This run uses the ASAP7 PDK with modified .lib files. The gates' delay, capacitance and power values were changed, so the results differ from those of the original ASAP7. The other PDK files (.lef, .gds, wire RC) are unchanged.

[src/rtl/gate_bist_if.sv]
// gate_bist_if: request, result and gate-facing signals of the gate self-test.
// master is the controller/environment side, slave is the BIST block.
interface gate_bist_if;
    logic       start;
    logic       abort;
    logic [3:0] exp_tt;
    logic       y;
    logic       a;
    logic       b;
    logic       busy;
    logic       done;
    logic       pass;
    logic [2:0] fail_count;
    logic [1:0] fail_vec;

    modport master (
        output start, abort, exp_tt, y,
        input  a, b, busy, done, pass, fail_count, fail_vec
    );

    modport slave (
        input  start, abort, exp_tt, y,
        output a, b, busy, done, pass, fail_count, fail_vec
    );
endinterface

[src/rtl/gate_bist.sv]
// gate_bist: walks (a,b) through 00..11, settles, samples y and compares it
// with a captured truth table; reports pass, fail count and first bad vector.
module gate_bist #(
    parameter int unsigned SETTLE_CYCLES = 2
) (
    input logic        clk,
    input logic        rst_n,
    gate_bist_if.slave bus
);
    typedef enum logic [1:0] {
        IDLE,
        SETTLE,
        CHECK,
        DONE
    } state_e;

    localparam logic [3:0] LAST = 4'(SETTLE_CYCLES - 1);

    state_e     state_q, state_d;
    logic [3:0] cnt_q, cnt_d;
    logic [3:0] tt_q, tt_d;
    logic [1:0] ab_q, ab_d;
    logic       busy_q, busy_d;
    logic       done_q, done_d;
    logic       pass_q, pass_d;
    logic [2:0] fc_q, fc_d;
    logic [1:0] fv_q, fv_d;
    logic       first_q, first_d;

    // Next-state and registered-output logic for the self-test sequence.
    always_comb begin
        state_d = state_q;
        cnt_d   = cnt_q;
        tt_d    = tt_q;
        ab_d    = ab_q;
        busy_d  = busy_q;
        done_d  = 1'b0;
        pass_d  = pass_q;
        fc_d    = fc_q;
        fv_d    = fv_q;
        first_d = first_q;
        unique case (state_q)
            IDLE: begin
                if (bus.start) begin
                    tt_d    = bus.exp_tt;
                    ab_d    = 2'b00;
                    fc_d    = 3'd0;
                    fv_d    = 2'b00;
                    pass_d  = 1'b0;
                    first_d = 1'b0;
                    cnt_d   = 4'd0;
                    busy_d  = 1'b1;
                    state_d = SETTLE;
                end
            end
            SETTLE: begin
                if (bus.abort) begin
                    ab_d    = 2'b00;
                    busy_d  = 1'b0;
                    pass_d  = 1'b0;
                    state_d = IDLE;
                end else if (cnt_q == LAST) begin
                    state_d = CHECK;
                end else begin
                    cnt_d = cnt_q + 4'd1;
                end
            end
            CHECK: begin
                if (bus.abort) begin
                    ab_d    = 2'b00;
                    busy_d  = 1'b0;
                    pass_d  = 1'b0;
                    state_d = IDLE;
                end else begin
                    if (bus.y != tt_q[ab_q]) begin
                        fc_d = fc_q + 3'd1;
                        if (!first_q) begin
                            fv_d    = ab_q;
                            first_d = 1'b1;
                        end
                    end
                    if (ab_q == 2'b11) begin
                        busy_d  = 1'b0;
                        done_d  = 1'b1;
                        state_d = DONE;
                    end else begin
                        ab_d    = ab_q + 2'b01;
                        cnt_d   = 4'd0;
                        state_d = SETTLE;
                    end
                end
            end
            DONE: begin
                busy_d  = 1'b0;
                pass_d  = (fc_q == 3'd0);
                ab_d    = 2'b00;
                state_d = IDLE;
            end
            default: state_d = IDLE;
        endcase
    end

    // State and result registers with synchronous active-low reset.
    always_ff @(posedge clk) begin
        if (!rst_n) begin
            state_q <= IDLE;
            cnt_q   <= 4'd0;
            tt_q    <= 4'd0;
            ab_q    <= 2'b00;
            busy_q  <= 1'b0;
            done_q  <= 1'b0;
            pass_q  <= 1'b0;
            fc_q    <= 3'd0;
            fv_q    <= 2'b00;
            first_q <= 1'b0;
        end else begin
            state_q <= state_d;
            cnt_q   <= cnt_d;
            tt_q    <= tt_d;
            ab_q    <= ab_d;
            busy_q  <= busy_d;
            done_q  <= done_d;
            pass_q  <= pass_d;
            fc_q    <= fc_d;
            fv_q    <= fv_d;
            first_q <= first_d;
        end
    end

    assign bus.a          = ab_q[1];
    assign bus.b          = ab_q[0];
    assign bus.busy       = busy_q;
    assign bus.done       = done_q;
    assign bus.pass       = pass_q;
    assign bus.fail_count = fc_q;
    assign bus.fail_vec   = fv_q;
endmodule

[src/flat_wrapper.sv]
// flat-port wrapper written by rule: the top's interface ports become plain ports
module gate_bist_flat 
#(
    parameter int unsigned SETTLE_CYCLES = 2
)
  (clk, rst_n, bus_start, bus_abort, bus_exp_tt, bus_y, bus_a, bus_b, bus_busy, bus_done, bus_pass, bus_fail_count, bus_fail_vec);
  gate_bist_if bus_i ();
  input logic clk;
  input logic rst_n;
  input wire logic [$bits(bus_i.start)-1:0] bus_start;
  input wire logic [$bits(bus_i.abort)-1:0] bus_abort;
  input wire logic [$bits(bus_i.exp_tt)-1:0] bus_exp_tt;
  input wire logic [$bits(bus_i.y)-1:0] bus_y;
  output wire logic [$bits(bus_i.a)-1:0] bus_a;
  output wire logic [$bits(bus_i.b)-1:0] bus_b;
  output wire logic [$bits(bus_i.busy)-1:0] bus_busy;
  output wire logic [$bits(bus_i.done)-1:0] bus_done;
  output wire logic [$bits(bus_i.pass)-1:0] bus_pass;
  output wire logic [$bits(bus_i.fail_count)-1:0] bus_fail_count;
  output wire logic [$bits(bus_i.fail_vec)-1:0] bus_fail_vec;
  assign bus_i.start = bus_start;
  assign bus_i.abort = bus_abort;
  assign bus_i.exp_tt = bus_exp_tt;
  assign bus_i.y = bus_y;
  assign bus_a = bus_i.a;
  assign bus_b = bus_i.b;
  assign bus_busy = bus_i.busy;
  assign bus_done = bus_i.done;
  assign bus_pass = bus_i.pass;
  assign bus_fail_count = bus_i.fail_count;
  assign bus_fail_vec = bus_i.fail_vec;
  gate_bist #(.SETTLE_CYCLES(SETTLE_CYCLES)) u_core (.clk(clk), .rst_n(rst_n), .bus(bus_i));
endmodule
[config.mk]
export PLATFORM = asap7
export DESIGN_NAME = gate_bist_flat
export DESIGN_NICKNAME = d
export VERILOG_FILES = /design/src/rtl/gate_bist_if.sv /design/src/rtl/gate_bist.sv /design/src/flat_wrapper.sv
export SDC_FILE = /design/constraint.sdc
export NUM_CORES = 1
export LEC_CHECK = 0
export BC_NLDM_LIB_FILES = /design/modified/asap7sc7p5t_AO_RVT_FF_nldm_211120.lib /design/modified/asap7sc7p5t_INVBUF_RVT_FF_nldm_220122.lib /design/modified/asap7sc7p5t_OA_RVT_FF_nldm_211120.lib /design/modified/asap7sc7p5t_SIMPLE_RVT_FF_nldm_211120.lib /design/modified/asap7sc7p5t_SEQ_RVT_FF_nldm_220123.lib
export BUFFER_PORTS_ARGS = -buffer_cell BUFx2_ASAP7_75t_R
export CAP_MARGIN = 20
export CORE_ASPECT_RATIO = 1.2
export CORE_UTILIZATION = 60
export CORNER = BC
export CTS_CLUSTER_SIZE = 24
export DETAILED_ROUTE_END_ITERATION = 10
export PLACE_DENSITY_LB_ADDON = 0.3
export REMOVE_ABC_BUFFERS = 1
export SLEW_MARGIN = 20
export SYNTH_ARGS = -nofsm -noshare
export SYNTH_HDL_FRONTEND = slang
export SYNTH_SLANG_ARGS = --single-unit
[constraint.sdc]
# times in ps, capacitances in fF
create_clock -name clk -period 510 [get_ports clk]
set_clock_uncertainty 10 [all_clocks]
set_input_delay 25.5 -clock clk [delete_from_list [all_inputs] [get_ports clk]]
set_output_delay 25.5 -clock clk [all_outputs]
set_load 0.5 [all_outputs]
[asap7_excerpts/config.mk]
# Some lines of asap7/config.mk
# A value set with ?= is a default, which the design's own settings replace.
export DONT_USE_CELLS          = *x1p*_ASAP7* *xp*_ASAP7*
export DONT_USE_CELLS          += SDF* ICG*
export PLACE_DENSITY ?= 0.60
export MIN_ROUTING_LAYER       ?= M2
export MIN_CLK_ROUTING_LAYER   ?= M4
export MAX_ROUTING_LAYER       ?= M7
[asap7_excerpts/tech.lef]
# Some lines of asap7/lef/asap7_tech_1x_201209.lef
LAYER M1
  TYPE ROUTING ;
  DIRECTION VERTICAL ;
  PITCH 0.036 ;
  WIDTH 0.018 ;
END M1
LAYER M2
  TYPE ROUTING ;
  DIRECTION HORIZONTAL ;
  WIDTH 0.018 ;
  PITCH 0.045 0.036 ;
END M2
LAYER M3
  TYPE ROUTING ;
  DIRECTION VERTICAL ;
  PITCH 0.036 ;
  WIDTH 0.018 ;
END M3
LAYER M4
  TYPE ROUTING ;
  DIRECTION HORIZONTAL ;
  PITCH 0.048 ;
  WIDTH 0.024 ;
END M4
LAYER M5
  TYPE ROUTING ;
  DIRECTION VERTICAL ;
  PITCH 0.048 ;
  WIDTH 0.024 ;
END M5
LAYER M6
  TYPE ROUTING ;
  DIRECTION HORIZONTAL ;
  PITCH 0.064 ;
  WIDTH 0.032 ;
END M6
LAYER M7
  TYPE ROUTING ;
  DIRECTION VERTICAL ;
  PITCH 0.064 ;
  WIDTH 0.032 ;
  TYPE ROUTING ;
  DIRECTION VERTICAL ;
END M7
# Some lines of asap7/lef/asap7sc7p5t_28_R_1x_220121a.lef
SITE asap7sc7p5t
  CLASS CORE ;
  SIZE 0.054 BY 0.270 ;
END asap7sc7p5t
[asap7_excerpts/setRC.tcl]
# Some lines of asap7/setRC.tcl
# Resistance in kohm and capacitance in fF, per um of wire. Final timing uses extracted values instead.
set_layer_rc -layer M2 -resistance 4.62311E-02 -capacitance 1.84542E-01
set_layer_rc -layer M3 -resistance 3.63251E-02 -capacitance 1.53955E-01
set_layer_rc -layer M4 -resistance 2.03083E-02 -capacitance 1.89434E-01
set_layer_rc -layer M5 -resistance 1.93005E-02 -capacitance 1.71593E-01
set_layer_rc -layer M6 -resistance 1.18619E-02 -capacitance 1.76146E-01
set_layer_rc -layer M7 -resistance 1.25311E-02 -capacitance 1.47030E-01
set_wire_rc -signal -resistance 3.23151E-02 -capacitance 1.73323E-01
set_wire_rc -clock -resistance 5.13971E-02 -capacitance 1.44549E-01
[asap7_excerpts/modified/cells.lib]
/* Modified .lib (not the original ASAP7 values) */
/* Excerpt of the modified library that the flow read. Cells: for some kinds of gate, the type with
   the most instances after synthesis of the first run. It also covers part of the worst setup path
   after layout of the first run. Some of that path's arcs have their delay table, with only the
   index points near the path's slews and loads. Where several tables fit an arc's edges, the
   slowest sets its delay; tables that set no delay on this path are left out. The other tables are
   samples, cut to their first index points. Units and nominal conditions, the same in each file,
   are given once. Everything else is left out. */
/* /design/modified/asap7sc7p5t_AO_RVT_FF_nldm_211120.lib (modified) */
library (asap7sc7p5t_AO_RVT_FF_nldm_211120) {
  delay_model : table_lookup;
  capacitive_load_unit (1,ff);
  leakage_power_unit : "1pW";
  time_unit : "1ps";
  voltage_unit : "1V";
  input_threshold_pct_fall : 50;
  input_threshold_pct_rise : 50;
  nom_voltage : 0.77;
  output_threshold_pct_fall : 50;
  output_threshold_pct_rise : 50;
  slew_lower_threshold_pct_fall : 10;
  slew_lower_threshold_pct_rise : 10;
  slew_upper_threshold_pct_fall : 90;
  slew_upper_threshold_pct_rise : 90;
  lu_table_template (delay_template_7x7_x1) {
    variable_1 : input_net_transition;
    variable_2 : total_output_net_capacitance;
  }
  cell (AO21x1_ASAP7_75t_R) {
    area : 0.08748;
    leakage_power () {
      value : 137.785;
    }
    pin (Y) {
      direction : output;
      function : "(A1 * A2) + (B)";
      timing () {
        related_pin : "A1";
        timing_sense : positive_unate;
        timing_type : combinational;
        cell_rise (delay_template_7x7_x1) {
          index_1 ("5, 10, 20");
          index_2 ("0.72, 1.44, 2.88");
          values ( \
            "13.6591, 16.1789, 20.6923", \
            "14.6317, 17.1556, 21.663", \
            "16.242, 18.8121, 23.3674" \
          );
        }
      }
    }
    pin (A1) {
      direction : input;
      capacitance : 0.558007;
    }
    pin (A2) {
      direction : input;
      capacitance : 0.570756;
    }
    pin (B) {
      direction : input;
      capacitance : 0.571017;
    }
  }
}
/* /design/modified/asap7sc7p5t_INVBUF_RVT_FF_nldm_220122.lib (modified) */
library (asap7sc7p5t_INVBUF_RVT_FF_nldm_211120) {
  lu_table_template (delay_template_7x7_x1) {
    variable_1 : input_net_transition;
    variable_2 : total_output_net_capacitance;
  }
  cell (BUFx2_ASAP7_75t_R) {
    area : 0.0729;
    leakage_power () {
      value : 166.999;
    }
    pin (Y) {
      direction : output;
      function : "A";
      timing () {
        related_pin : "A";
        timing_sense : positive_unate;
        timing_type : combinational;
        cell_rise (delay_template_7x7_x1) {
          index_1 ("5, 10");
          index_2 ("1.44, 2.88");
          values ( \
            "13.4747, 15.9031", \
            "15.0938, 17.516" \
          );
        }
      }
    }
    pin (A) {
      direction : input;
      capacitance : 0.600124;
    }
  }
  cell (INVx1_ASAP7_75t_R) {
    area : 0.04374;
    leakage_power () {
      value : 44.358;
    }
    pin (Y) {
      direction : output;
      function : "!A";
      timing () {
        related_pin : "A";
        timing_sense : negative_unate;
        timing_type : combinational;
        cell_rise (delay_template_7x7_x1) {
          index_1 ("5, 10");
          index_2 ("0.72, 1.44");
          values ( \
            "5.76583, 7.9582", \
            "7.40664, 9.8251" \
          );
        }
      }
    }
    pin (A) {
      direction : input;
      capacitance : 0.704227;
    }
  }
}
/* /design/modified/asap7sc7p5t_OA_RVT_FF_nldm_211120.lib (modified) */
library (asap7sc7p5t_OA_RVT_FF_nldm_211120) {
  lu_table_template (delay_template_7x7_x1) {
    variable_1 : input_net_transition;
    variable_2 : total_output_net_capacitance;
  }
  power_lut_template (power_template_7x7_x1) {
    variable_1 : input_transition_time;
    variable_2 : total_output_net_capacitance;
  }
  cell (OA211x2_ASAP7_75t_R) {
    area : 0.11664;
    leakage_power () {
      value : 271.379;
    }
    pin (Y) {
      direction : output;
      function : "(A1 * B * C) + (A2 * B * C)";
      timing () {
        related_pin : "B";
        timing_sense : positive_unate;
        timing_type : combinational;
        when : "(A1 * !A2 * C)";
        cell_rise (delay_template_7x7_x1) {
          index_1 ("5, 10, 20");
          index_2 ("1.44, 2.88");
          values ( \
            "24.5819, 28.1166", \
            "25.8358, 29.3693", \
            "28.462, 31.9961" \
          );
        }
      }
      internal_power () {
        related_pin : "C";
        when : "(!A1 * A2 * B)";
        rise_power (power_template_7x7_x1) {
          index_1 ("5, 10, 20");
          index_2 ("1.44, 2.88");
          values ( \
            "0.181403, 0.186145", \
            "0.179721, 0.184303", \
            "0.177633, 0.181504" \
          );
        }
      }
    }
    pin (A1) {
      direction : input;
      capacitance : 0.584459;
    }
    pin (A2) {
      direction : input;
      capacitance : 0.616053;
    }
    pin (B) {
      direction : input;
      capacitance : 0.471978;
    }
    pin (C) {
      direction : input;
      capacitance : 0.483042;
    }
  }
  cell (OA21x2_ASAP7_75t_R) {
    area : 0.10206;
    pin (Y) {
      direction : output;
      function : "(A1 * B) + (A2 * B)";
      timing () {
        related_pin : "A2";
        timing_sense : positive_unate;
        timing_type : combinational;
        cell_fall (delay_template_7x7_x1) {
          index_1 ("40, 80");
          index_2 ("2.88, 5.76");
          values ( \
            "35.087, 40.2653", \
            "43.5708, 48.825" \
          );
        }
      }
    }
    pin (A1) {
      direction : input;
      capacitance : 0.667826;
    }
    pin (A2) {
      direction : input;
      capacitance : 0.700369;
    }
    pin (B) {
      direction : input;
      capacitance : 0.687227;
    }
  }
}
/* /design/modified/asap7sc7p5t_SIMPLE_RVT_FF_nldm_211120.lib (modified) */
library (asap7sc7p5t_SIMPLE_RVT_FF_nldm_250407) {
  lu_table_template (delay_template_7x7) {
    variable_1 : input_net_transition;
    variable_2 : total_output_net_capacitance;
  }
  power_lut_template (power_template_7x7) {
    variable_1 : input_transition_time;
    variable_2 : total_output_net_capacitance;
  }
  cell (AND3x1_ASAP7_75t_R) {
    area : 0.08748;
    cell_leakage_power : 106.396;
    leakage_power () {
      value : 106.396;
    }
    pin (Y) {
      direction : output;
      function : "(A * B * C)";
      timing () {
        related_pin : "A";
        timing_sense : positive_unate;
        timing_type : combinational;
        cell_rise (delay_template_7x7) {
          index_1 ("5, 10, 20");
          index_2 ("0.72, 1.44");
          values ( \
            "15.0723, 17.522", \
            "16.2739, 18.7099", \
            "18.6558, 21.1046" \
          );
        }
      }
    }
    pin (A) {
      direction : input;
      capacitance : 0.574923;
    }
    pin (B) {
      direction : input;
      capacitance : 0.538953;
    }
    pin (C) {
      direction : input;
      capacitance : 0.567967;
    }
  }
  cell (NAND2x1_ASAP7_75t_R) {
    area : 0.08748;
    cell_leakage_power : 88.3576;
    leakage_power () {
      value : 88.3576;
    }
    pin (Y) {
      direction : output;
      function : "(!A) + (!B)";
      timing () {
        related_pin : "A";
        timing_sense : negative_unate;
        timing_type : combinational;
        cell_rise (delay_template_7x7) {
          index_1 ("5, 10, 20");
          index_2 ("0.72, 1.44");
          values ( \
            "13.1058, 16.4897", \
            "15.8758, 19.2799", \
            "20.7774, 24.8276" \
          );
        }
      }
      internal_power () {
        related_pin : "B";
        rise_power (power_template_7x7) {
          index_1 ("5, 10, 20");
          index_2 ("0.72, 1.44");
          values ( \
            "0.152805, 0.167066", \
            "0.139367, 0.15174", \
            "0.134617, 0.142018" \
          );
        }
      }
    }
    pin (A) {
      direction : input;
      capacitance : 1.06819;
    }
    pin (B) {
      direction : input;
      capacitance : 1.06974;
    }
  }
  cell (NOR2x1_ASAP7_75t_R) {
    area : 0.08748;
    cell_leakage_power : 87.6172;
    leakage_power () {
      value : 87.6172;
    }
    pin (Y) {
      direction : output;
      function : "(!A * !B)";
      timing () {
        related_pin : "B";
        timing_sense : negative_unate;
        timing_type : combinational;
        cell_fall (delay_template_7x7) {
          index_1 ("20, 40, 80");
          index_2 ("2.88, 5.76");
          values ( \
            "24.3521, 35.1176", \
            "31.2115, 44.5444", \
            "40.3394, 58.0031" \
          );
        }
      }
    }
    pin (A) {
      direction : input;
      capacitance : 1.10033;
    }
    pin (B) {
      direction : input;
      capacitance : 1.11523;
    }
  }
  cell (OR2x2_ASAP7_75t_R) {
    area : 0.08748;
    cell_leakage_power : 275.541;
    leakage_power () {
      value : 275.541;
    }
    pin (Y) {
      direction : output;
      function : "(A) + (B)";
    }
    pin (A) {
      direction : input;
      capacitance : 0.688943;
    }
    pin (B) {
      direction : input;
      capacitance : 0.68645;
    }
  }
  cell (OR4x1_ASAP7_75t_R) {
    area : 0.10206;
    pin (Y) {
      direction : output;
      function : "(A) + (B) + (C) + (D)";
      timing () {
        related_pin : "D";
        timing_sense : positive_unate;
        timing_type : combinational;
        cell_fall (delay_template_7x7) {
          index_1 ("20, 40");
          index_2 ("0.72, 1.44");
          values ( \
            "33.8899, 37.4078", \
            "36.7893, 40.3819" \
          );
        }
      }
    }
    pin (A) {
      direction : input;
      capacitance : 0.788316;
    }
    pin (B) {
      direction : input;
      capacitance : 0.736374;
    }
    pin (C) {
      direction : input;
      capacitance : 0.734801;
    }
    pin (D) {
      direction : input;
      capacitance : 0.756532;
    }
  }
  cell (XOR2x2_ASAP7_75t_R) {
    area : 0.16038;
    cell_leakage_power : 405.34;
    leakage_power () {
      value : 405.34;
    }
    pin (Y) {
      direction : output;
      function : "(A * !B) + (!A * B)";
      timing () {
        related_pin : "B";
        timing_sense : non_unate;
        timing_type : combinational;
        cell_rise (delay_template_7x7) {
          index_1 ("5, 10, 20");
          index_2 ("1.44, 2.88, 5.76");
          values ( \
            "29.4578, 32.7044, 38.2601", \
            "31.4862, 34.7421, 40.2838", \
            "35.1569, 38.4099, 43.9544" \
          );
        }
      }
    }
    pin (A) {
      direction : input;
      capacitance : 0.886285;
    }
    pin (B) {
      direction : input;
      capacitance : 0.962749;
    }
  }
}
/* /design/modified/asap7sc7p5t_SEQ_RVT_FF_nldm_220123.lib (modified) */
library (asap7sc7p5t_SEQ_RVT_FF_nldm_220123) {
  lu_table_template (delay_template_7x7) {
    variable_1 : input_net_transition;
    variable_2 : total_output_net_capacitance;
  }
  power_lut_template (passive_power_template_7x1) {
    variable_1 : input_transition_time;
  }
  cell (DFFHQNx1_ASAP7_75t_R) {
    area : 0.2916;
    leakage_power () {
      value : 185.359;
    }
    pin (QN) {
      direction : output;
      function : "IQN";
      timing () {
        related_pin : "CLK";
        timing_sense : non_unate;
        timing_type : rising_edge;
        cell_rise (delay_template_7x7) {
          index_1 ("20, 40, 80");
          index_2 ("5.76, 11.52");
          values ( \
            "69.1781, 88.9648", \
            "73.7771, 93.5636", \
            "79.7616, 99.5354" \
          );
        }
      }
    }
    pin (CLK) {
      direction : input;
      capacitance : 0.459369;
      internal_power () {
        when : "(!D * !QN)";
        fall_power (passive_power_template_7x1) {
          index_1 ("5, 10, 20");
          values ( \
            "0.459861, 0.456149, 0.452845" \
          );
        }
      }
    }
    pin (D) {
      direction : input;
      capacitance : 0.546788;
    }
    ff (IQN,IQNN) {
      clocked_on : "CLK";
      next_state : "!D";
    }
  }
}
The following results are with the modified .lib, not the original.
[Word-level counts from Yosys, hierarchy flattened]
Index checks and enable logic that the tools add are counted.
Storage, ports and cells
  logic and storage cells: 86
  register bits after elaboration: 21
Operators by class
  $add $sub $neg: 3
  magnitude comparators: 1
  bitwise gates (word level): 2
  mux-type cells: 38
  equal/unequal tests: 18
  reduce and logical (&&, ||, !) cells: 14
Operator list (number)
  two-way mux 2 bit: 12
  two-way mux 4 bit: 5
  one-hot mux 2 bit (4 select lines): 2
  != test 2 bit, second input constant: 7
  one-hot mux 4 bit (3 select lines): 1
  two-way mux 1 bit: 9
  two-way mux 3 bit: 3
  equality test 2 bit, second input constant: 3
  != test 3 x 2 -> 1 bit, second input constant: 2
  one-hot mux 3 bit (2 select lines): 1
  AND reduction 2 bit: 3
  AND reduction 3 bit: 2
  AND reduction 6 bit: 1
  AND reduction 5 bit: 1
  adder 4 x 1 -> 4 bit, second input constant: 1
  equality test 4 x 1 -> 1 bit, second input constant: 1
  != test 2 x 1 -> 1 bit, second input constant: 2
  one-hot mux 1 bit (4 select lines): 1
  one-hot mux 2 bit (2 select lines): 1
  AND reduction 4 bit: 1
  adder 3 x 1 -> 3 bit, second input constant: 1
  zero test 3 bit: 1
  less-than comparator 2 x 3 -> 1 bit, second input constant: 1
  != test 3 bit, second input constant: 1
  other kinds (12): 13

[Depth between registers and ports, before layout]
Gate-level depths: netlist of the first run.
  word-level depth: 6
  gate-level depth with buffers: 7
  mapped depth without buffers: 6

[Least setup slack after synthesis of the first run]
OpenSTA, ideal clock, no wires.
  kind: flip-flop to flip-flop
  start point: register u_core.state_q[0]
  end point: register u_core.cnt_q[3]
  arrival: 232.5 ps
  buffers on the path: 0
  path slack: 248.4 ps
  period minus slack after synthesis: 261.6 ps
  stages on the path, launching flop included: 7
  data required time: 481.0 ps
  cell sequence: DFFHQNx1 -> INVx2 -> OR3x1 -> OA21x2 -> OR4x1 -> XOR2x2 -> OA211x2
On the way
  cells in the longest elaborated chain, start to end: 3
  elaborated cells between the ends (all ways): 11
  classes of those cells: 7 x eq/ne; 1 x mux; 3 x reduce/logical
RTL lines
  from (decl): RTL line gate_bist.sv:19  | state_e state_q, state_d;
  from (signal assigned): RTL line gate_bist.sv:117  | state_q <= state_d;
  equality test 2 bit (tied with other cells): RTL line gate_bist.sv:42  | unique case (state_q)
  != test 2 bit (no source line) or nonzero test 3 bit (tied branches)
  AND reduction 6 bit (no source line)
  to (signal assigned): RTL line gate_bist.sv:118  | cnt_q <= cnt_d;
  to (decl): RTL line gate_bist.sv:20  | logic [3:0] cnt_q, cnt_d;
Several ways; a longest one is shown, not always the timed one.
A chain may end at the register's enable or synchronous reset.

[Final worst setup path of the first run]
  start point: register u_core.ab_q[0]
  end point: register u_core.cnt_q[3]
On the way
  cells in the longest elaborated chain, start to end: 3
RTL lines
  from (decl): RTL line gate_bist.sv:22  | logic [1:0] ab_q, ab_d;
  from (signal assigned): RTL line gate_bist.sv:109  | ab_q <= 2'b00;
  from (signal assigned): RTL line gate_bist.sv:120  | ab_q <= ab_d;
  equality test 2 bit: RTL line gate_bist.sv:82  | if (ab_q == 2'b11) begin
  != test 2 bit (no source line)
  AND reduction 6 bit (no source line)
Every way passes these cells.

[Use of the excerpt's cells after synthesis of the first run]
Instances and area
  DFFHQNx1: number 21, area of all instances 6.124 um^2
  INVx1: number 19, area of all instances 0.831 um^2
  OA211x2: number 11, area of all instances 1.283 um^2
  OA21x2: number 10, area of all instances 1.021 um^2
  NAND2x1: number 10, area of all instances 0.875 um^2
  AND3x1: number 6, area of all instances 0.525 um^2
  AO21x1: number 6, area of all instances 0.525 um^2
  OR2x2: number 5, area of all instances 0.437 um^2
  BUFx2: number 3, area of all instances 0.219 um^2
  OR4x1: number 2, area of all instances 0.204 um^2
  NOR2x1: number 2, area of all instances 0.175 um^2
  XOR2x2: number 1, area of all instances 0.160 um^2
  other types (11): number 26, area of all instances 2.726 um^2
  all cells: number 122, area of all instances 15.105 um^2

[Cell delays on the worst setup path of the routed design of the first run]
With extracted wires. A load is pins plus wire; the timer also models wire resistance, so a delay can differ from the table's value at that load.
Launch
  kind: flip-flop to flip-flop
  clock arrival at the launching flip-flop: 34.7 ps
Arcs
  DFFHQNx1: arc CLK to QN, transitions rise to rise, input wire delay 0.0 ps, input slew 24.2 ps, load 7.65 fF, arc delay 76.4 ps, arrival at the output 111.1 ps
  NOR2x1: arc B to Y, transitions rise to fall, input wire delay 0.4 ps, input slew 67.3 ps, load 3.82 fF, arc delay 42.6 ps, arrival at the output 154.0 ps
  OA21x2: arc A2 to Y, transitions fall to fall, input wire delay 0.4 ps, input slew 53.9 ps, load 4.49 fF, arc delay 40.7 ps, arrival at the output 195.1 ps
  OR4x1: arc D to Y, transitions fall to fall, input wire delay 0.6 ps, input slew 21.7 ps, load 1.06 fF, arc delay 35.8 ps, arrival at the output 231.4 ps
  XOR2x2: arc B to Y, transitions fall to rise, input wire delay 0.1 ps, input slew 15.1 ps, load 0.65 fF, arc delay 31.6 ps, arrival at the output 263.1 ps
  OA211x2: arc B to Y, transitions rise to rise, input wire delay 0.1 ps, input slew 8.3 ps, load 0.62 fF, arc delay 23.4 ps, arrival at the output 286.6 ps
At the end point
  arrival: 286.6 ps
  data required time: 526.9 ps
  path slack: 240.3 ps

The following results are with the modified .lib, not the original.
==> results.sh, run 1 <==
export IMPL_ant_nets=0
export IMPL_worstPathArrival_ps=287
export IMPL_start_util_pct=61.67
export IMPL_worst_hold_slack_ps=4.078
export IMPL_crit_fanout=8
export IMPL_register_area_um2=6.124
export IMPL_final_setup_tns_ps=0
export IMPL_hp_class="primary input to flip-flop"
export IMPL_netlist_instances=122
export IMPL_path_class="flip-flop to flip-flop"
export IMPL_max_stage_delay_ps=76
export IMPL_drt_iter0_drc=29
export IMPL_worst_path_buf_inv=0
export IMPL_fp_dieArea_um2=49.32
export IMPL_clock_fmax_ghz=3.708
export IMPL_worstMarginPinSlew_ps=67.27
export IMPL_wire_per_inst_um=1.413
export IMPL_place_ws_ps=238.7
export IMPL_cts_tree="built"
export IMPL_relSlewSlack_pct=78.98
export IMPL_placedCellCount=176
export IMPL_setup_viol_count_final=0
export IMPL_synth_cell_area_um2=15.11
export IMPL_coreArea_um2=24.49
export IMPL_firstDrtPassIters=2
export IMPL_crit_family="simple AND/OR/NAND/NOR gates"
export IMPL_ios=19
export IMPL_grt_pass1_wl_um=434
export IMPL_synth_area_leaders="DFFHQNx1, OA211x2, OA21x2"
export IMPL_path_cells="NOR2x1 -> OA21x2 -> OR4x1 -> XOR2x2 -> OA211x2"
export IMPL_ctsResizeCount=0
export IMPL_cts_path_max_buffers=2
export IMPL_p_per_area_mw_per_mm2=5512
export IMPL_yosysTopAreaCell="DFFHQNx1"
export IMPL_hold_viol_final=0
export IMPL_cap_viol_max_count=0
export IMPL_dieHeight_um=7.496
export IMPL_synth_warnings=1
export IMPL_rsz0062_at_grt="false"
export IMPL_num_antenna_cells=0
export IMPL_drv_slew=0
export IMPL_dp_hpwl_um=200.2
export IMPL_area_growth_pct=18.05
export IMPL_fin_util_pct=72.80
export IMPL_grt_overflow=0
export IMPL_via_per_inst=6.179
export IMPL_io_buffers=18
export IMPL_period_minus_slack_ps=269.7
export IMPL_slowest_stage="DFFHQNx1"
export IMPL_routed_wl_um=260
export IMPL_syn_avg_cell_area_um2=0.1238
export IMPL_synth_top_area_share_pct=40.54
export IMPL_first_global_vias=1064
export IMPL_num_vias=1137
export IMPL_gp_congestion=0.4736
export IMPL_finalNonFillerCells=184
export IMPL_die_width_um=6.580
export IMPL_h_tree_depth=1
export IMPL_required_ps=527
export IMPL_startpoint_type="flip-flop"
export IMPL_clock_latency_ps=35
export IMPL_clkTransAtPathRegs_ps=25
export IMPL_period_share_pct=52.88
export IMPL_outcome="finished, final reports clean"
export IMPL_root_buffer="BUFx2"
export IMPL_end_kind="flip-flop"
export IMPL_yosysUniqueCellTypes=23
export IMPL_cts_sinks=21
export IMPL_drive_gt1_share_pct=41.67
export IMPL_cts_buffers=3
export IMPL_grt_max_degree=22
export IMPL_nets=154
export IMPL_postCtsSetupRepairBufs=0
export IMPL_fin_ws_ps=240.3
export IMPL_route_detailed_drc=0
export IMPL_yosysSeqAreaShare_pct=40.54
export IMPL_n_fill_cell=143
export IMPL_grt_util_all_layers_pct=6.780
export IMPL_multi_input_area_um2=7.698
export IMPL_leakage_nw=19.01
export IMPL_rows=20
export IMPL_synth_seq_cells=21
export IMPL_ir_drop_mv=2.110
[metal layers]
layer  GRT usage [%]  wire, um
M7                 0         0
M5             2.707         8
M3             14.17       137
M4             2.528        21
M6                 0         0
M2             13.52        94
[Yosys cell counts, drive strengths merged]
cell type and instances:
NOR2 2, AO21 6, BUF 4, INV 21, AO221 1, OR4 2, OR3 3, OA21 10
XOR2 1, AND4 2, AND3 6, AND5 1, OA211 11, OAI21 3, AO32 5, AND2 5
AOI21 2, NAND2 10, NOR3 1, DFFHQN 21, OR2 5
[kinds of logic (layout without fill, tap and decap cells)]
| logic type | Yosys count | count (layout) | synth area share, % |
|---|---|---|---|
| buf+inv | 25 | 47 | 8.494 |
| flops | 21 | 21 | 40.54 |
| xor+xnor | 1 | 1 | 1.062 |
| simple gates | 37 | 37 | 22.49 |
| compound gates | 38 | 38 | 27.41 |
[per-stage QoR]
stage | cell area (um2) | power, mW
final | 17.83 | 0.09829
after CTS | 17.54 | 0.09782
after global placement | 17.25 | 0.07219
after global routing | 17.83 | 0.1015
after detailed placement | 17.25 | 0.07261
after floorplan | 14.77 | 0.06714
[timing repair]
| action | CTS | global route |
|---|---|---|
| endpoints found under the hold margin | 0 | 4 |
| hold buffers | 0 | 4 |
| setup endpoints to repair | 0 | 0 |
[cell usage in the layout (no fill, tap or decap), drive strengths merged]
cell type  count
AND2           5
AND3           6
AND4           2
AND5           1
AO21           6
AO221          1
AO32           5
AOI21          2
BUF           26
DFFHQN        21
INV           21
NAND2         10
NOR2           2
NOR3           1
OA21          10
OA211         11
OAI21          3
OR2            5
OR3            3
OR4            2
XOR2           1
[cell type report]
class / instances / share of cell area (%)
multi-input cells: 76 / 43.17
clock buffers: 4 / 1.635
repair buffers: 22 / 8.994
flip-flops and latches: 21 / 34.34
well taps: 40 / 6.541
inverters: 21 / 5.315
[path summary, 6_finish.rpt]
| check | end | cells after the start | start | slack, ps |
|---|---|---|---|---|
| max reg2reg | u_core.cnt_q[3] | 5 | u_core.ab_q[0] | 240 |
| min reg2reg | u_core.bus.fail_vec[1] | 2 | u_core.bus.fail_vec[1] | 43 |
| min | u_core.cnt_q[0] | 2 | rst_n | 4 |
| max | u_core.cnt_q[3] | 5 | u_core.ab_q[0] | 240 |
[sequential cells by signal (all words and copies together) (netlist names)]
name and flops:
u_core.state_q 2, u_core.tt_q 4, u_core.bus.busy 1, u_core.bus.fail_count 3, u_core.first_q 1, u_core.cnt_q 4
u_core.bus.fail_vec 2, u_core.ab_q 2, u_core.bus.done 1, u_core.bus.pass 1
[where the power goes]
group / internal (mW) / switching (mW) / leakage, nW
combinational: 0.0110 / 0.0150 / 14.4
sequential: 0.0420 / 0.00403 / 4.22
clock: 0.00903 / 0.0173 / 0.334
total: 0.0620 / 0.0362 / 19.0
(Power assumes the default switching activity.)
==> inputs of run 2 (changes only) <==
ABC_AREA = 1   (was not set)
CORE_UTILIZATION = 57   (was 60)
clock period = 266 ps   (was 510 ps; I/O delays follow)
The following results are with the modified .lib, not the original.
==> run 2 against run 1 <==
First-iteration DRC count fell by 34%. Cell area rose by 28%. Non-clock buffer count rose by 9. Wire length rose by 20%. Via count rose by 21%. Synthesized area rose by 28%. Sequential cell count stayed put. Utilization down 3.5 points. Clock power grew 120%. Combinational power grew to 2.6 times the previous value. Critical path type unchanged. Largest cell class unchanged.
==> results.sh, run 2 <==
export IMPL_rsz0062_at_grt="false"
export IMPL_drt_iter0_drc=19
export IMPL_start_util_pct=58.92
export IMPL_p_int_mw=0.1306
export IMPL_synth_main_ff_cell="DFFHQNx1"
export IMPL_hold_viol_final=0
export IMPL_slowest_stage="DFFHQNx1"
export IMPL_crit_fanout=8
export IMPL_post_synth_top_count_cell="INVx1"
export IMPL_area_growth_pct=17.70
export IMPL_reg2regPathDepth=5
export IMPL_num_antenna_cells=0
export IMPL_min_to="u_core.bus.done"
export IMPL_coreArea_um2=32.86
export IMPL_grt_max_degree=13
export IMPL_layout_common_cells="INVx1, BUFx2, DFFHQNx1"
export IMPL_cts_tree="built"
export IMPL_yosysUniqueCellTypes=27
export IMPL_fin_ws_ps=22.20
export IMPL_setup_viol_count_final=0
export IMPL_die_width_um=7.320
export IMPL_synth_cell_area_um2=19.36
export IMPL_synthTopCellsByCount="INVx1, DFFHQNx1, AOI21x1, OA21x2, AND3x1"
export IMPL_leakage_nw=23.85
export IMPL_outcome="finished, final reports clean"
export IMPL_dieHeight_um=8.384
export IMPL_comb_power_share_pct=31.9
export IMPL_drv_slew=0
export IMPL_first_global_vias=1389
export IMPL_clkTransAtPathRegs_ps=27
export IMPL_rows=23
export IMPL_regToRegStartpoint="u_core.state_q[0]"
export IMPL_via_per_inst=5.610
export IMPL_grt_overflow=0
export IMPL_clock_fmax_ghz=4.102
export IMPL_yosysSeqAreaShare_pct=31.63
export IMPL_netlist_instances=169
export IMPL_final_setup_tns_ps=0
export IMPL_wire_per_inst_um=1.272
export IMPL_dp_hpwl_um=256
export IMPL_synth_seq_cells=21
export IMPL_critPathMostFrequentCell="AOI21x1"
export IMPL_period_share_pct=91.65
export IMPL_io_buffers=18
export IMPL_holdPathStages=4
export IMPL_worst_hold_slack_ps=1.981
export IMPL_startpoint_type="flip-flop"
export IMPL_drive_gt1_share_pct=37.50
export IMPL_worstHoldStart="bus_abort"
export IMPL_place_ws_ps=26.73
export IMPL_path_cells="AND3x1 -> NOR2x1 -> AOI21x1 -> NAND2x1 -> AOI21x1"
export IMPL_yosysTopAreaCell="DFFHQNx1"
export IMPL_root_buffer="BUFx2"
export IMPL_end_kind="flip-flop"
export IMPL_h_tree_depth=1
export IMPL_worstMarginPinSlew_ps=81.58
export IMPL_netSwitchingFraction_pct=39.12
export IMPL_period_minus_slack_ps=243.8
export IMPL_clockPowerShare_pct=27.5
export IMPL_cts_path_max_buffers=2
export IMPL_fp_dieArea_um2=61.37
export IMPL_grt_util_all_layers_pct=6.821
export IMPL_cts_buffers=3
export IMPL_nets=210
export IMPL_p_seq_share_pct=40.5
export IMPL_synth_top_area_share_pct=31.63
export IMPL_route_detailed_drc=0
export IMPL_synth_warnings=1
export IMPL_relSlewSlack_pct=74.51
export IMPL_gp_congestion=0.4906
export IMPL_final_common_cell="INVx1"
export IMPL_n_fill_cell=167
export IMPL_finalNonFillerCells=246
export IMPL_required_ps=277
export IMPL_path_class="flip-flop to flip-flop"
export IMPL_placedCellCount=231
export IMPL_cap_viol_max_count=0
export IMPL_grt_pass1_wl_um=541
export IMPL_synth_area_leaders="DFFHQNx1, AOI21x1, OA21x2"
export IMPL_ios=19
export IMPL_power_switching_mw=0.08394
export IMPL_max_stage_delay_ps=67
export IMPL_ant_nets=0
export IMPL_p_per_area_mw_per_mm2=9415
export IMPL_syn_avg_cell_area_um2=0.1146
export IMPL_firstDrtPassIters=2
export IMPL_routed_wl_um=313
export IMPL_reg2reg_to="u_core.bus.fail_count[1]"
export IMPL_power_mw=0.2146
export IMPL_postCtsSetupRepairBufs=0
export IMPL_clock_latency_ps=36
export IMPL_hp_class="primary input to flip-flop"
export IMPL_worstPathArrival_ps=255
export IMPL_ir_drop_mv=5.883
export IMPL_num_vias=1380
export IMPL_r2r_slack_ps=22
export IMPL_synthArstFlopShare_pct=0
export IMPL_cts_sinks=21
[run 2: cell count changes after synthesis, sizes merged, moves of 5 or more]
cell,change
AO32,-5
AND3,+6
OA21,+9
NOR2,+9
AOI21,+18
INV,+23
OA211,-11
[run 2: final cells by class]
type	count	area (um2)	area share [%]
repair buffers	31	2.289	10.04
inverters	44	2.114	9.277
clock buffers	4	0.3645	1.599
flip-flops and latches	21	6.124	26.87
well taps	46	1.341	5.886
multi-input cells	100	10.56	46.32
[run 2: logic make-up (layout without fill, tap and decap cells)]
logic type / Yosys count / count (layout) / synth area share (%)
AO/OA/AOI/OAI: 50 / 50 / 28.99
XOR/XNOR: 2 / 2 / 1.657
buffers and inverters: 48 / 79 / 13.86
AND/OR/NAND/NOR: 48 / 48 / 23.87
flip-flops: 21 / 21 / 31.63
[run 2: worst max-delay path by stage]
stage	end	slack (ps)	start	cells after the start
global route	u_core.bus.fail_count[1]	15	u_core.state_q[0]	5
CTS	u_core.bus.fail_count[2]	23	u_core.state_q[0]	5
global placement	u_core.bus.fail_count[2]	29	u_core.state_q[0]	5
finish	u_core.bus.fail_count[1]	22	u_core.state_q[0]	5
floorplan	u_core.bus.fail_count[1]	7	u_core.ab_q[0]	6
detailed placement	u_core.bus.fail_count[2]	27	u_core.state_q[0]	5
[run 2: layer usage]
layer  track usage (%)  vias to the layer above  wire length, um  share of wire [%]
M7                   0                        -                0                  0
M6                   0                        0                0                  0
M5               1.951                        0                9                2.9
M4               2.242                       11               24                7.7
M3               14.67                       54              160                 51
M2               14.18                      720              119                 38
M1                   -                      595                -                  -
[run 2: critical path: cells and delay by family (launching register included)]
| family | cells | cell delay, ps |
|---|---|---|
| AOI/OAI and AO/OA | 2 | 53 |
| DFF | 1 | 67 |
| and+or+nand+nor | 3 | 96 |
[run 2: metrics by stage]
step                      util [%]  cell area [um2]
after floorplan                  -            18.79
after detailed placement     65.79            21.62
after CTS                    69.34            22.79
after global routing         69.34            22.79
final                        69.34            22.79
after global placement       65.79            21.62
[run 2: power groups by stage]
stage                     Sequential, mW  Combinational (mW)  Clock (mW)
final                             0.0870              0.0685      0.0591
after global routing              0.0875              0.0719      0.0639
after CTS                         0.0870              0.0686      0.0605
after detailed placement          0.0899              0.0652           0
after global placement            0.0898              0.0644           0
after floorplan                   0.0906              0.0533           0
[run 2: what timing repair did]
| item | 4_1_cts | 5_1_grt |
|---|---|---|
| hold endpoints to repair | 11 | 0 |
| gates resized for setup | 0 | 0 |
| hold buffers | 11 | 0 |
==> inputs of run 3 (changes only) <==
PLACE_DENSITY = 0.81   (was not set)
PLACE_DENSITY_LB_ADDON = not set   (was 0.3)
The following results are with the modified .lib, not the original.
==> run 3 against run 2 <==
Total power rose by 0.77%. Fmax rose by 0.67%. Critical endpoint is now u_core.bus.fail_vec[1]. Largest cell class unchanged. Wire length rose by 4.5%. Utilization barely moved. Clock power rose by 3%. Sequential share of layout area barely moved. Register-to-register slack improved by 2 ps.
==> results.sh, run 3 (synthesized netlist as in run 2, its figures left out) <==
export IMPL_crit_start="u_core.state_q[0]"
export IMPL_wl_m4_um=24
export IMPL_ir_drop_mv=5.562
export IMPL_postCtsSetupRepairBufs=0
export IMPL_final_common_cell="INVx1"
export IMPL_rows=23
export IMPL_required_ps=278
export IMPL_p_per_area_mw_per_mm2=9494
export IMPL_end_kind="flip-flop"
export IMPL_cap_viol_max_count=0
export IMPL_power_mw=0.2162
export IMPL_firstDrtPassIters=2
export IMPL_period_minus_slack_ps=242.2
export IMPL_crit_fanout=8
export IMPL_final_setup_tns_ps=0
export IMPL_cts_sinks=21
export IMPL_leakage_nw=23.65
export IMPL_drv_slew=0
export IMPL_hp_class="primary input to flip-flop"
export IMPL_outcome="finished, final reports clean"
export IMPL_wl_m2_um=118
export IMPL_start_util_pct=58.92
export IMPL_path_class="flip-flop to flip-flop"
export IMPL_num_vias=1386
export IMPL_dieHeight_um=8.384
export IMPL_ios=19
export IMPL_die_width_um=7.320
export IMPL_worstHoldStart="bus_exp_tt[0]"
export IMPL_period_share_pct=91.04
export IMPL_clkTransAtPathRegs_ps=27
export IMPL_relSlewSlack_pct=74.28
export IMPL_reg2regPathDepth=6
export IMPL_routed_wl_um=327
export IMPL_coreArea_um2=32.86
export IMPL_drive_gt1_share_pct=37.50
export IMPL_grt_util_all_layers_pct=7.214
export IMPL_grt_pass1_wl_um=560
export IMPL_root_buffer="BUFx2"
export IMPL_worstPathArrival_ps=254
export IMPL_nets=210
export IMPL_io_buffers=18
export IMPL_dp_hpwl_um=261.8
export IMPL_hold_viol_final=0
export IMPL_gp_congestion=0.4852
export IMPL_ctsResizeCount=0
export IMPL_wire_per_inst_um=1.329
export IMPL_worstMarginPinSlew_ps=82.30
export IMPL_cts_path_max_buffers=2
export IMPL_grt_max_degree=13
export IMPL_first_global_vias=1387
export IMPL_grt_overflow=0
export IMPL_cts_buffers=3
export IMPL_rsz0062_at_grt="false"
export IMPL_clock_fmax_ghz=4.129
export IMPL_fp_dieArea_um2=61.37
export IMPL_num_antenna_cells=0
export IMPL_via_per_inst=5.634
export IMPL_h_tree_depth=1
export IMPL_ant_nets=0
export IMPL_drt_iter0_drc=6
export IMPL_clock_latency_ps=36
export IMPL_setup_viol_count_final=0
export IMPL_route_detailed_drc=0
export IMPL_regToRegStartpoint="u_core.state_q[0]"
export IMPL_cts_tree="built"
export IMPL_startpoint_type="flip-flop"
export IMPL_area_growth_pct=17.62
export IMPL_holdPathStages=4
export IMPL_layout_common_cells="INVx1, BUFx2, DFFHQNx1"
export IMPL_wl_m3_um=174
[run 3: changes by cell type in the layout (fill, tap and decap cells not counted)]
cell | before | now
BUFx3 | 2 | 1
BUFx2 | 32 | 33
[run 3: through the flow]
stage	utilization, %	worst slack, ps	cells	instance area, um2	hold slack [ps]
2_1_floorplan	-	6.862	165	18.79	0.4532
3_3_place_gp	65.53	28.75	230	21.53	22.48
3_5_place_dp	65.53	27.31	230	21.53	22.76
4_1_cts	69.30	22.27	246	22.77	4.811
5_1_grt	69.30	15.85	246	22.77	3.188
6_report	69.30	23.83	246	22.77	4.982
[run 3: cell type report]
| class | count | area (um2) |
|---|---|---|
| Clock buffer | 4 | 0.3645 |
| Sequential cell | 21 | 6.124 |
| Multi-Input combinational cell | 100 | 10.56 |
| Inverter | 44 | 2.114 |
| Timing Repair Buffer | 31 | 2.274 |
| Fill cell | 189 | 10.09 |
| Tap cell | 46 | 1.341 |
[run 3: routing by layer]
metal	vias up	share of wire, %	GRT usage, %
M7	-	0	0
M3	55	53	16.02
M5	0	2.8	2.021
M4	12	7.3	2.032
M2	724	36	14.75
M6	0	0	0
M1	595	-	-
[run 3: timing repair]
action,CTS,global route
endpoints found under the hold margin,11,0
setup endpoints to repair,0,0
hold buffers,12,0
[run 3: final timing paths]
| kind | endpoint | slack, ps |
|---|---|---|
| max | u_core.bus.fail_vec[1] | 24 |
| min | u_core.tt_q[0] | 5 |
| max reg2reg | u_core.bus.fail_vec[1] | 24 |
| min reg2reg | u_core.bus.fail_count[0] | 46 |
[run 3: worst max-delay path: stages (launching register included)]
cell and delay (ps):
DFFHQNx1 66, AND3x1 42, NOR2x1 34, INVx1 16, AND4x1 30, NAND2x1 17, AOI21x1 12
[run 3: where the power goes]
| group | internal, mW | total [mW] | switching [mW] |
|---|---|---|---|
| registers | 0.0803 | 0.0868 | 0.00647 |
| logic | 0.0258 | 0.0688 | 0.0429 |
| clock network | 0.0245 | 0.0606 | 0.0362 |
| total | 0.131 | 0.216 | 0.0856 |
